--- config.mk ---
export PLATFORM = ihp-sg13g2
export DESIGN_NAME = decode_issue_stage
export DESIGN_NICKNAME = d
export VERILOG_FILES = /design/src/rtl/decode_issue_stage.sv
export SDC_FILE = /design/constraint.sdc
export NUM_CORES = 1
export LEC_CHECK = 0
export ABC_AREA = 0
export BUFFER_PORTS_ARGS = -buffer_cell sg13g2_buf_4
export CORE_MARGIN = 20
export CORE_UTILIZATION = 48
export DETAILED_ROUTE_END_ITERATION = 8
export HOLD_SLACK_MARGIN = 0.12
export PLACE_DENSITY = 0.83
export SETUP_SLACK_MARGIN = 0.02
export SYNTH_ARGS = -nofsm -noshare
export SYNTH_HDL_FRONTEND = slang
export SYNTH_SLANG_ARGS = --single-unit
--- constraint.sdc ---
create_clock -name clk -period 2.3 [get_ports clk]
set_input_delay 0.115 -clock clk [delete_from_list [all_inputs] [get_ports clk]]
set_output_delay 0.115 -clock clk [all_outputs]
set_load 0.01 [all_outputs]
--- src/rtl/decode_issue_stage.sv ---
// Decode/issue stage: holds the fetched instruction, resolves rs/rt through priority-ordered
// forwarding ports, interlocks on pending producers and tags branch delay slots.
// Optional 1-entry skid buffer behind the slot: define DECODE_ISSUE_SKID_EN.
module decode_issue_stage #(
    parameter int FWD_STAGES = 3,
    parameter int DATA_W     = 32,
    parameter int REG_ADDR_W = 5,
    parameter int CNT_W      = 32
) (
    input  logic                             clk,
    input  logic                             resetn,
    input  logic                             flush,

    input  logic                             in_valid,
    output logic                             in_ready,
    input  logic [31:0]                      in_pc,
    input  logic [31:0]                      in_instr,

    output logic [REG_ADDR_W-1:0]            rf_rs_addr,
    output logic [REG_ADDR_W-1:0]            rf_rt_addr,
    input  logic [DATA_W-1:0]                rf_rs_data,
    input  logic [DATA_W-1:0]                rf_rt_data,

    input  logic [FWD_STAGES-1:0]            fwd_valid,
    input  logic [FWD_STAGES*REG_ADDR_W-1:0] fwd_rd,
    input  logic [FWD_STAGES-1:0]            fwd_data_ok,
    input  logic [FWD_STAGES*DATA_W-1:0]     fwd_data,

    output logic                             out_valid,
    input  logic                             out_ready,
    output logic [31:0]                      out_pc,
    output logic [31:0]                      out_instr,
    output logic [DATA_W-1:0]                out_vs,
    output logic [DATA_W-1:0]                out_vt,
    output logic                             out_delay_slot,
    output logic [CNT_W-1:0]                 stall_count
);

    // Result of one operand lookup: {hazard, value}.
    function automatic logic [DATA_W:0] resolve(
        input logic [REG_ADDR_W-1:0]            addr,
        input logic [DATA_W-1:0]                rf_val,
        input logic [FWD_STAGES-1:0]            f_valid,
        input logic [FWD_STAGES*REG_ADDR_W-1:0] f_rd,
        input logic [FWD_STAGES-1:0]            f_ok,
        input logic [FWD_STAGES*DATA_W-1:0]     f_data
    );
        logic              hit;
        logic              haz;
        logic [DATA_W-1:0] val;
        hit = 1'b0;
        haz = 1'b0;
        val = rf_val;
        // Lowest index is the youngest producer, so the first match wins.
        for (int i = 0; i < FWD_STAGES; i++) begin
            if (!hit && f_valid[i] && (f_rd[i*REG_ADDR_W +: REG_ADDR_W] == addr)) begin
                hit = 1'b1;
                if (f_ok[i]) begin
                    val = f_data[i*DATA_W +: DATA_W];
                end else begin
                    haz = 1'b1;
                end
            end
        end
        if (addr == '0) begin
            val = '0;
            haz = 1'b0;
        end
        return {haz, val};
    endfunction

    function automatic logic is_branch(input logic [31:0] instr);
        logic [5:0] op;
        logic [5:0] fn;
        op = instr[31:26];
        fn = instr[5:0];
        return (op == 6'b000001) || (op == 6'b000010) || (op == 6'b000011) ||
               (op[5:2] == 4'b0001) ||
               ((op == 6'b000000) && ((fn == 6'b001000) || (fn == 6'b001001)));
    endfunction

    logic              slot_valid_q, slot_valid_d;
    logic [31:0]       slot_pc_q, slot_pc_d;
    logic [31:0]       slot_instr_q, slot_instr_d;
    logic              ds_flag_q, ds_flag_d;
    logic [CNT_W-1:0]  stall_q, stall_d;

`ifdef DECODE_ISSUE_SKID_EN
    logic              skid_valid_q, skid_valid_d;
    logic [31:0]       skid_pc_q, skid_pc_d;
    logic [31:0]       skid_instr_q, skid_instr_d;
`endif

    logic [DATA_W:0]   rs_res;
    logic [DATA_W:0]   rt_res;
    logic              hazard;
    logic              fire;
    logic              accept;

    assign rf_rs_addr = REG_ADDR_W'(slot_instr_q[25:21]);
    assign rf_rt_addr = REG_ADDR_W'(slot_instr_q[20:16]);

    always_comb begin
        rs_res = resolve(rf_rs_addr, rf_rs_data, fwd_valid, fwd_rd, fwd_data_ok, fwd_data);
        rt_res = resolve(rf_rt_addr, rf_rt_data, fwd_valid, fwd_rd, fwd_data_ok, fwd_data);
    end

    assign hazard    = slot_valid_q && (rs_res[DATA_W] || rt_res[DATA_W]);
    assign out_valid = slot_valid_q && !hazard && !flush;
    assign fire      = out_valid && out_ready;

`ifdef DECODE_ISSUE_SKID_EN
    // Registered-only ready: no combinational path from out_ready.
    assign in_ready = !skid_valid_q && !flush;
`else
    assign in_ready = !flush && (!slot_valid_q || fire);
`endif

    assign accept = in_valid && in_ready;

    assign out_pc         = slot_pc_q;
    assign out_instr      = slot_instr_q;
    assign out_vs         = slot_valid_q ? rs_res[DATA_W-1:0] : '0;
    assign out_vt         = slot_valid_q ? rt_res[DATA_W-1:0] : '0;
    assign out_delay_slot = ds_flag_q;
    assign stall_count    = stall_q;

    always_comb begin
        slot_valid_d = slot_valid_q;
        slot_pc_d    = slot_pc_q;
        slot_instr_d = slot_instr_q;
`ifdef DECODE_ISSUE_SKID_EN
        skid_valid_d = skid_valid_q;
        skid_pc_d    = skid_pc_q;
        skid_instr_d = skid_instr_q;
        if (flush) begin
            slot_valid_d = 1'b0;
            skid_valid_d = 1'b0;
        end else if (skid_valid_q) begin
            // Skid only fills while the slot is held, so it drains on the next fire.
            if (fire) begin
                slot_pc_d    = skid_pc_q;
                slot_instr_d = skid_instr_q;
                skid_valid_d = 1'b0;
            end
        end else if (accept) begin
            if (!slot_valid_q || fire) begin
                slot_valid_d = 1'b1;
                slot_pc_d    = in_pc;
                slot_instr_d = in_instr;
            end else begin
                skid_valid_d = 1'b1;
                skid_pc_d    = in_pc;
                skid_instr_d = in_instr;
            end
        end else if (fire) begin
            slot_valid_d = 1'b0;
        end
`else
        if (flush) begin
            slot_valid_d = 1'b0;
        end else if (accept) begin
            slot_valid_d = 1'b1;
            slot_pc_d    = in_pc;
            slot_instr_d = in_instr;
        end else if (fire) begin
            slot_valid_d = 1'b0;
        end
`endif
    end

    always_comb begin
        ds_flag_d = ds_flag_q;
        if (flush) begin
            ds_flag_d = 1'b0;
        end else if (fire) begin
            ds_flag_d = is_branch(slot_instr_q);
        end
    end

    always_comb begin
        stall_d = stall_q;
        if (hazard && !flush && (stall_q != {CNT_W{1'b1}})) begin
            stall_d = stall_q + CNT_W'(1);
        end
    end

    always_ff @(posedge clk or negedge resetn) begin
        if (!resetn) begin
            slot_valid_q <= 1'b0;
            slot_pc_q    <= '0;
            slot_instr_q <= '0;
            ds_flag_q    <= 1'b0;
            stall_q      <= '0;
        end else begin
            slot_valid_q <= slot_valid_d;
            slot_pc_q    <= slot_pc_d;
            slot_instr_q <= slot_instr_d;
            ds_flag_q    <= ds_flag_d;
            stall_q      <= stall_d;
        end
    end

`ifdef DECODE_ISSUE_SKID_EN
    always_ff @(posedge clk or negedge resetn) begin
        if (!resetn) begin
            skid_valid_q <= 1'b0;
            skid_pc_q    <= '0;
            skid_instr_q <= '0;
        end else begin
            skid_valid_q <= skid_valid_d;
            skid_pc_q    <= skid_pc_d;
            skid_instr_q <= skid_instr_d;
        end
    end
`endif

endmodule

==> results of run 1 <==
cells by family after synthesis:
kind of cell | after synthesis | share of synthesized area
AO/OA/AOI/OAI | 77 | 0.0549
XOR/XNOR | 59 | 0.0658
AND/OR/NAND/NOR | 249 | 0.168
flip-flops | 98 | 0.369
buffers and inverters | 90 | 0.0719
multiplexers | 194 | 0.270
critical path, delay by kind of cell (launching register included):
family | cells | cell delay [ns]
AO/OA/AOI/OAI | 1 | 0.11
XOR/XNOR | 1 | 0.12
buffers and inverters | 3 | 0.49
flip-flops | 1 | 0.23
multiplexers | 2 | 0.29
AND/OR/NAND/NOR | 3 | 0.48
registers in the layout, summed over array words and instances (netlist names):
name / cells
out_instr: 32
out_pc: 32
stall_count: 32
out_delay_slot: 1
slot_valid_q: 1
layout by cell type, fill, tap and decap left out:
| master | instances |
|---|---|
| dfrbpq_1 | 93 |
| a21o_1 | 1 |
| nand2_1 | 109 |
| nor3_2 | 1 |
| nor3_1 | 10 |
| nor4_2 | 3 |
| and4_1 | 6 |
| nand2b_1 | 39 |
| mux2_1 | 194 |
| a22oi_1 | 4 |
| nor2_1 | 21 |
| nand4_1 | 10 |
| nor4_1 | 9 |
| buf_1 | 76 |
| and3_1 | 5 |
| buf_4 | 428 |
| o21ai_1 | 7 |
| buf_8 | 2 |
| and3_2 | 1 |
| and2_1 | 9 |
| a21oi_1 | 64 |
| xor2_1 | 34 |
| inv_1 | 28 |
| nor2b_1 | 5 |
| or4_1 | 2 |
| buf_16 | 16 |
| a221oi_1 | 1 |
| buf_2 | 16 |
| dlygate4sd3_1 | 68 |
| or3_1 | 3 |
| xnor2_1 | 25 |
| dfrbpq_2 | 5 |
| nand3_1 | 13 |
| nand3b_1 | 3 |
per-stage QoR:
stage | setup slack, ns | instance area (um^2) | total power [W]
2_1_floorplan | 0.592 | 13000 | 0.00317
3_3_place_gp | 0.315 | 19000 | 0.00389
3_5_place_dp | 0.248 | 19000 | 0.00390
4_1_cts | 0.0417 | 20900 | 0.00557
5_1_grt | 0.0371 | 21000 | 0.00582
6_report | 0.170 | 21000 | 0.00567
where the power goes:
part / internal (W) / total [W] / switching (W)
Combinational: 0.000830 / 0.00135 / 0.000522
Clock: 0.00106 / 0.00162 / 0.000559
Sequential: 0.00254 / 0.00270 / 0.000159
layer usage:
layer / vias up / global-route usage
Metal1: 3782 / -
Metal2: 3897 / 0.356
Metal3: 366 / 0.240
Metal4: 4 / 0.0186
Metal5: - / 0
cells in the mapped netlist (4+ instances only):
cell type / count / area (um^2)
nand3_1: 13 / 118
and4_1: 6 / 87.1
nand2b_1: 39 / 354
nor4_1: 9 / 98.0
and2_1: 9 / 81.6
buf_16: 6 / 272
a22oi_1: 4 / 43.4
o21ai_1: 7 / 63.5
nand2_1: 109 / 791
nor3_1: 10 / 90.7
nor2_1: 21 / 152
inv_1: 14 / 76.2
xnor2_1: 25 / 363
dfrbpq_1: 98 / 4800
nand4_1: 10 / 109
buf_1: 56 / 406
buf_2: 9 / 81.6
nor2b_1: 5 / 45.4
xor2_1: 34 / 494
and3_1: 6 / 76.2
a21oi_1: 64 / 581
mux2_1: 194 / 3520
final cells by class:
class | count | share of cell area
Sequential cell | 98 | 0.229
Clock inverter | 14 | 0.00362
Multi-Input combinational cell | 579 | 0.346
Clock buffer | 17 | 0.0356
Timing Repair Buffer | 589 | 0.382
Inverter | 14 | 0.00362
what timing repair did:
item	in CTS	in global routing
hold endpoints to repair	68	0
setup buffers	0	9
gates resized for setup	2	12
hold buffers	68	0
endpoints found under the setup margin	8	62
pin swaps	0	3
path summary, 6_finish.rpt:
path,slack [ns],depth (start not counted),startpoint,to
min in group asynchronous,0.41,2,resetn,out_pc[11]$_DFFE_PN0P_
worst min register to register,0.30,1,stall_count[30]$_DFFE_PN0P_,stall_count[30]$_DFFE_PN0P_
max in group asynchronous,1.09,5,resetn,out_instr[7]$_DFFE_PN0P_
worst max register to register,0.19,11,out_instr[18]$_DFFE_PN0P_,out_pc[6]$_DFFE_PN0P_
worst min-delay path,0.26,6,out_ready,out_delay_slot$_DFFE_PN0P_
worst max-delay path,0.17,10,out_instr[25]$_DFFE_PN0P_,out_vs[2]
==> impl_metrics.json, run 1 <==
{
  "hp-class": "primary input to flip-flop",
  "worstPathRequired_ns": 2.18,
  "start_util": 0.500,
  "numCtsBuffers": 17,
  "max_stage_delay_ns": 0.23,
  "worstSetupPathType": "flip-flop to output pin",
  "fmax_ghz": 0.470,
  "cts_tree": "done",
  "num_rows": 42,
  "antenna_found_initial": 0,
  "wl_metal4_mm": 2.80,
  "wl_per_cell_um": 37.6,
  "fill_cells": 886,
  "gp_congestion": 0.657,
  "fin_nets": 1549,
  "synth_top_flop_cell": "dfrbpq_1",
  "dp_hpwl_mm": 36.6,
  "placed_cells": 1203,
  "final_cells": 1311,
  "grt_pass1_wl_mm": 68.9,
  "drv_fanout": 1,
  "final_util": 0.807,
  "drive_gt1_frac": 0.360,
  "start_kind": "flip-flop",
  "syn_to_final_growth_pct": 61.6,
  "finalSetupViolCount": 0,
  "p_per_area_mw_per_mm2": 269,
  "crit_chain": "xor2_1 > nor4_2 > nand4_1 > buf_4 > buf_1 > mux2_1 > mux2_1 > nand2b_1 > a21oi_1 > buf_4",
  "dieArea_mm2": 0.0419,
  "clkSinkCount": 98,
  "topRoutingLayerUsed": "Metal5",
  "yosysWarnings": 1,
  "drtPass1Iterations": 4,
  "clkSlewWorstSetupHoldPaths_ns": 0.03,
  "die_y_um": 205,
  "dieWidth_um": 205,
  "multi_input_area_mm2": 0.00728,
  "dr_wl_metal3_mm": 22.7,
  "violations": "fanout limit",
  "clk_path_buf_depth": 2,
  "ir_drop_v": 0.00609,
  "p_leak_nw": 567,
  "core_mm2": 0.0261,
  "io_pins": 423,
  "cap_violations": 0,
  "synth_seq_cells": 98,
  "metal2_length_mm": 23.6,
  "drc": 0,
  "tightestPinTransition_ns": 0.441,
  "drt_wl_total_mm": 49.2,
  "antenna-diode-count": 0,
  "cp.arrival_ns": 2.01,
  "worstPathMaxFanout": 8,
  "syn_inst": 767,
  "vias_per_cell": 6.14,
  "hold_ws_ns": 0.259,
  "status": "complete, but fails checks",
  "ys_types": 31,
  "ant_nets": 0,
  "grt_pass1_vias": 8115,
  "seq_area_frac_synth": 0.369,
  "fin_tns_setup_ns": 0,
  "skew_ns": 0.0101,
  "dr_total_vias": 8049,
  "grt_setup_unrepaired": "false",
  "nWellTaps": 0,
  "avgSynthCellArea_um2": 17.0,
  "root_buffer": "buf_8",
  "port_buffers": 422,
  "min_period_ns": 2.13,
  "first_iter_violations": 433,
  "grt-ovfl-total": 0,
  "register_area_mm2": 0.00481,
  "fin_crit_sh": 0.926,
  "clock_latency_ns": 0.30,
  "grt_max_degree": 17,
  "final_max_slew_viol_count": 0,
  "cts-htree-levels": 4,
  "hold_viol_final": 0,
  "relSlewSlack": 0.824,
  "netlist_area_mm2": 0.0130,
  "endpoint_kind": "output pin",
  "track_usage": 0.150,
  "cp_slowest_cell": "dfrbpq_2",
  "syn-num-nets": 1017
}
(Power assumes the default switching activity.)
==> run 2: changes to the inputs <==
--- a/config.mk
+++ b/config.mk
@@ -11,7 +11,7 @@
 export CORE_UTILIZATION = 48
 export DETAILED_ROUTE_END_ITERATION = 8
 export HOLD_SLACK_MARGIN = 0.12
-export PLACE_DENSITY = 0.83
+export PLACE_DENSITY = 0.85
 export SETUP_SLACK_MARGIN = 0.02
 export SYNTH_ARGS = -nofsm -noshare
 export SYNTH_HDL_FRONTEND = slang
==> run 2 against run 1 <==
  * The run still ends with fanout limit unresolved
  * First-iteration DRC count is 58% higher
  * Largest power group unchanged
  * Highest routed layer unchanged
  * Largest cell class unchanged
  * Routed wire length up 5.1%
  * Critical path depth rose by 1
  * Core utilization fell by 0.22 points
  * Clock power barely moved
  * Combinational power barely moved
  * Non-clock buffer count is 6 lower
==> impl_metrics.json, run 2 (synthesized netlist as in run 1, its figures left out) <==
{
  "status": "complete, but fails checks",
  "violations": "fanout limit",
  "clock_latency_ns": 0.30,
  "root_buffer": "buf_8",
  "p_clk_frac": 0.285,
  "relSlewSlack": 0.801,
  "worstPathMaxFanout": 7,
  "reg2reg_to": "out_instr[0]$_DFFE_PN0P_",
  "die_y_um": 205,
  "p_sw_w": 0.00129,
  "p_per_area_mw_per_mm2": 272,
  "switching_share": 0.225,
  "endpoint": "out_instr[0]$_DFFE_PN0P_",
  "endpoint_kind": "flip-flop",
  "fin_nets": 1543,
  "clk_path_buf_depth": 2,
  "gp_congestion": 0.657,
  "p_int_w": 0.00443,
  "cp.arrival_ns": 2.36,
  "p_leak_nw": 577,
  "fill_cells": 864,
  "gr-max-usage-layer": "Metal2",
  "r2r_start": "out_instr[21]$_DFFE_PN0P_",
  "drtPass1Iterations": 5,
  "final_cells": 1305,
  "dieArea_mm2": 0.0419,
  "ant_nets": 0,
  "numCtsBuffers": 17,
  "grt_use_metal4": 0.0126,
  "metal2_usage": 0.388,
  "port_buffers": 422,
  "drv_fanout": 1,
  "crit_top_cell": "buf_1",
  "p_total_w": 0.00571,
  "max_stage_delay_ns": 0.28,
  "num_rows": 42,
  "cp_slowest_cell": "dfrbpq_1",
  "nWellTaps": 0,
  "dr_total_vias": 8338,
  "wl_per_cell_um": 39.7,
  "syn_to_final_growth_pct": 61.1,
  "combPwrFrac": 0.240,
  "grt_pass1_vias": 8158,
  "hold_viol_final": 0,
  "skew_ns": 0.00630,
  "final_max_slew_viol_count": 0,
  "worstSetupPathType": "flip-flop to flip-flop",
  "grt_pass1_wl_mm": 71.5,
  "grt-ovfl-total": 0,
  "finalSetupViolCount": 0,
  "ir_drop_v": 0.00491,
  "tightestPinTransition_ns": 0.498,
  "track_usage": 0.157,
  "r2r_cells": 11,
  "min_period_ns": 2.19,
  "grt_max_degree": 17,
  "fmax_ghz": 0.456,
  "p_seq_frac": 0.475,
  "start_util": 0.500,
  "cts_tree": "done",
  "clkSinkCount": 98,
  "first_iter_violations": 684,
  "crit_chain": "xor2_1 > nor4_2 > nand4_1 > buf_1 > nor2b_1 > a221oi_1 > o21ai_1 > buf_1 > buf_1 > buf_2 > mux2_1",
  "r2r_setup_slack_ns": 0.11,
  "start_kind": "flip-flop",
  "clkSlewWorstSetupHoldPaths_ns": 0.03,
  "hold_ws_ns": 0.256,
  "antenna_found_initial": 0,
  "worstPathRequired_ns": 2.47,
  "placed_cells": 1199,
  "drt_wl_total_mm": 51.8,
  "cap_violations": 0,
  "drive_gt1_frac": 0.359,
  "cp-startpoint": "out_instr[21]$_DFFE_PN0P_",
  "hp-class": "primary input to flip-flop",
  "dieWidth_um": 205,
  "antenna-diode-count": 0,
  "final_cell_mix": "buf_4 (426), mux2_1 (194), nand2_1 (109)",
  "use_metal3": 0.245,
  "layout_commonest_cell": "buf_4",
  "vias_per_cell": 6.39,
  "fin_crit_sh": 0.954,
  "cts-htree-levels": 4,
  "io_pins": 423,
  "dp_hpwl_mm": 36.1,
  "drc": 0,
  "core_mm2": 0.0261
}
-- run 2: changes by cell type in the layout (fill, tap and decap cells not counted), sizes merged --
cell,delta
buf,-6
-- run 2: critical path, delay by kind of cell (launching register included) --
| family | cells | cell delay (ns) |
|---|---|---|
| buffers and inverters | 4 | 0.61 |
| AND/OR/NAND/NOR | 3 | 0.48 |
| AO/OA/AOI/OAI | 2 | 0.37 |
| flip-flops | 1 | 0.28 |
| multiplexers | 1 | 0.18 |
| XOR/XNOR | 1 | 0.15 |
-- run 2: cell type report --
| type | count | area (um^2) | area share |
|---|---|---|---|
| Clock inverter | 14 | 76.2 | 0.00363 |
| Clock buffer | 17 | 749 | 0.0357 |
| Inverter | 14 | 76.2 | 0.00363 |
| Multi-Input combinational cell | 579 | 7280 | 0.347 |
| Sequential cell | 98 | 4810 | 0.229 |
| Timing Repair Buffer | 583 | 7980 | 0.380 |
-- run 2: repair_timing --
item | CTS | global route
setup buffers | 1 | 6
pin swaps | 1 | 5
resized for setup | 3 | 18
setup endpoints to repair | 15 | 113
endpoints found under the hold margin | 69 | 0
hold buffers | 68 | 0
cloned | 0 | 0
-- run 2: power groups by stage --
stage | registers [W] | logic, W | clock network, W
3_3_place_gp | 0.00268 | 0.00120 | 0
5_1_grt | 0.00272 | 0.00144 | 0.00169
4_1_cts | 0.00268 | 0.00131 | 0.00158
3_5_place_dp | 0.00268 | 0.00122 | 0
2_1_floorplan | 0.00267 | 0.000505 | 0
6_report | 0.00271 | 0.00137 | 0.00163
-- run 2: stage by stage --
stage | instance area [um^2] | util | worst slack [ns] | setup TNS (ns)
floorplan | 13000 | - | 0.592 | 0
global placement | 18900 | 0.727 | 0.270 | 0
detailed placement | 18900 | 0.727 | 0.201 | 0
CTS | 20900 | 0.801 | 0.0228 | 0
global route | 21000 | 0.805 | -0.0306 | -0.0584
finish | 21000 | 0.805 | 0.107 | 0
-- run 2: how the worst min path moves through the flow --
stage	startpoint	end	slack, ns	depth (start not counted)
after floorplan	resetn	out_delay_slot$_DFFE_PN0P_	0.21	0
after global placement	stall_count[7]$_DFFE_PN0P_	stall_count[7]$_DFFE_PN0P_	0.28	1
after detailed placement	stall_count[7]$_DFFE_PN0P_	stall_count[7]$_DFFE_PN0P_	0.28	1
after CTS	out_ready	out_delay_slot$_DFFE_PN0P_	0.23	5
after global routing	out_ready	out_delay_slot$_DFFE_PN0P_	0.25	6
final	out_ready	out_delay_slot$_DFFE_PN0P_	0.26	6
-- run 2: layer usage --
layer / vias to the layer above / routed length, um
Metal3: 445 / 23600
Metal2: 4108 / 24900
Metal1: 3770 / -
Metal5: - / 75
Metal4: 15 / 3190
==> run 3: changes to the inputs <==
--- a/config.mk
+++ b/config.mk
@@ -7,7 +7,7 @@
 export LEC_CHECK = 0
 export ABC_AREA = 0
 export BUFFER_PORTS_ARGS = -buffer_cell sg13g2_buf_4
-export CORE_MARGIN = 20
+export CORE_MARGIN = 17
 export CORE_UTILIZATION = 48
 export DETAILED_ROUTE_END_ITERATION = 8
 export HOLD_SLACK_MARGIN = 0.12
==> run 3 against run 2 <==
  * The run still ends with fanout limit unresolved
  * Sequential cell count unchanged
  * Maximum frequency up 0.28%
  * Global-route usage up 1.3 points
  * Final area about the same
  * Largest cell class unchanged
  * Sequential power about the same
  * Critical path type is now flip-flop to output pin
==> impl_metrics.json, run 3 (synthesized netlist as in run 1, its figures left out) <==
{
  "min-delay-start": "out_ready",
  "max_stage_delay_ns": 0.25,
  "drtPass1Iterations": 5,
  "final_cell_mix": "buf_4 (428), mux2_1 (194), nand2_1 (109)",
  "p_per_area_mw_per_mm2": 274,
  "final_cells": 1306,
  "worstPathMaxFanout": 8,
  "syn_to_final_growth_pct": 61.2,
  "wl_per_cell_um": 41.6,
  "cp_slowest_cell": "nor4_2",
  "path_buf_inv": 3,
  "clkSlewWorstSetupHoldPaths_ns": 0.03,
  "tightestPinTransition_ns": 0.419,
  "r2r_start": "out_instr[24]$_DFFE_PN0P_",
  "layout_commonest_cell": "buf_4",
  "start_util": 0.488,
  "drive_gt1_frac": 0.361,
  "min_period_ns": 2.19,
  "drc": 0,
  "nWellTaps": 0,
  "clk_path_buf_depth": 2,
  "worstPathRequired_ns": 2.18,
  "fin_nets": 1544,
  "grt_pass1_vias": 8443,
  "cts_tree": "done",
  "hold_end": "out_delay_slot$_DFFE_PN0P_",
  "track_usage": 0.170,
  "start_kind": "flip-flop",
  "num_rows": 43,
  "hp-class": "primary input to flip-flop",
  "cp_top_family": "buffers and inverters",
  "grt-ovfl-total": 0,
  "placed_cells": 1202,
  "cp-startpoint": "out_instr[24]$_DFFE_PN0P_",
  "r2r_setup_slack_ns": 0.12,
  "dieWidth_um": 199,
  "grt_max_degree": 17,
  "grt_pass1_wl_mm": 73.0,
  "final_max_slew_viol_count": 0,
  "gp_congestion": 0.649,
  "cap_violations": 0,
  "dp_hpwl_mm": 36.5,
  "antenna_found_initial": 0,
  "root_buffer": "buf_8",
  "hold_viol_final": 0,
  "numCtsBuffers": 17,
  "core_mm2": 0.0267,
  "die_y_um": 199,
  "port_buffers": 422,
  "p_total_w": 0.00576,
  "p_leak_nw": 614,
  "cts-htree-levels": 4,
  "status": "complete, but fails checks",
  "fill_cells": 916,
  "cp.arrival_ns": 2.07,
  "vias_per_cell": 6.58,
  "finalSetupViolCount": 0,
  "reg2reg_to": "out_instr[11]$_DFFE_PN0P_",
  "final_util": 0.787,
  "drt_wl_total_mm": 54.4,
  "dr_total_vias": 8593,
  "r2r_cells": 11,
  "fmax_ghz": 0.457,
  "ir_drop_v": 0.00241,
  "skew_ns": 0.00749,
  "io_pins": 423,
  "drv_fanout": 1,
  "crit_chain": "xor2_1 > nor4_2 > nand4_1 > buf_4 > buf_1 > mux2_1 > mux2_1 > nand2b_1 > a21oi_1 > buf_4",
  "clock_latency_ns": 0.30,
  "fin_crit_sh": 0.951,
  "endpoint_kind": "output pin",
  "ant_nets": 0,
  "dieArea_mm2": 0.0395,
  "clkSinkCount": 98,
  "first_iter_violations": 752,
  "worstSetupPathType": "flip-flop to output pin",
  "min_path_cells": 5,
  "antenna-diode-count": 0,
  "violations": "fanout limit",
  "relSlewSlack": 0.833
}
## run 3: per-layer routing
metal   vias up  global-route usage  wire, um
Metal2     4178               0.426     25700
Metal3      622               0.255     23100
Metal5        -             0.00205       298
Metal4       25              0.0168      5290
Metal1     3768                   -         -
## run 3: power by group
| part | internal [W] | switching [W] |
|---|---|---|
| Combinational | 0.000829 | 0.000559 |
| Sequential | 0.00254 | 0.000185 |
| Clock | 0.00106 | 0.000581 |
## run 3: worst max path at each step
| stage | endpoint | slack (ns) | cells after the start |
|---|---|---|---|
| 2_1_floorplan | out_instr[18]$_DFFE_PN0P_ | 0.59 | 11 |
| 3_3_place_gp | out_vs[30] | 0.32 | 11 |
| 3_5_place_dp | stall_count[0]$_DFFE_PN0P_ | 0.24 | 9 |
| 4_1_cts | out_vt[20] | 0.03 | 11 |
| 5_1_grt | out_vs[6] | -0.002 | 10 |
| 6_report | out_vs[1] | 0.11 | 10 |
## run 3: area by class of cell
cell class | count | area, um^2 | share of cell area
clock buffer | 17 | 749 | 0.0357
timing repair buffer | 584 | 7990 | 0.381
sequential | 98 | 4820 | 0.229
inverter | 14 | 76.2 | 0.00363
multi-input combinational | 579 | 7280 | 0.347
clock inverter | 14 | 76.2 | 0.00363
## run 3: stage by stage
step	cell area, um^2	hold slack [ns]	worst slack [ns]	setup TNS, ns
after floorplan	13000	0.212	0.592	0
after global placement	19000	0.281	0.319	0
after detailed placement	19000	0.290	0.243	0
after CTS	20900	0.186	0.0259	0
after global routing	21000	0.218	-0.00201	-0.00201
final	21000	0.229	0.113	0
## run 3: repair_timing
item	in CTS	in global routing
pin swaps	1	7
hold endpoints to repair	70	0
setup buffers	0	6
hold buffers	67	0
resized for setup	4	15
setup endpoints to repair	16	107
## run 3: worst reg2reg max path: stages (launching register included)
cell	delay [ns]
dfrbpq_2	0.24
xor2_1	0.15
nor4_2	0.25
buf_1	0.14
a22oi_1	0.09
o21ai_1	0.11
a221oi_1	0.21
o21ai_1	0.15
buf_4	0.13
buf_1	0.11
buf_1	0.25
mux2_1	0.23
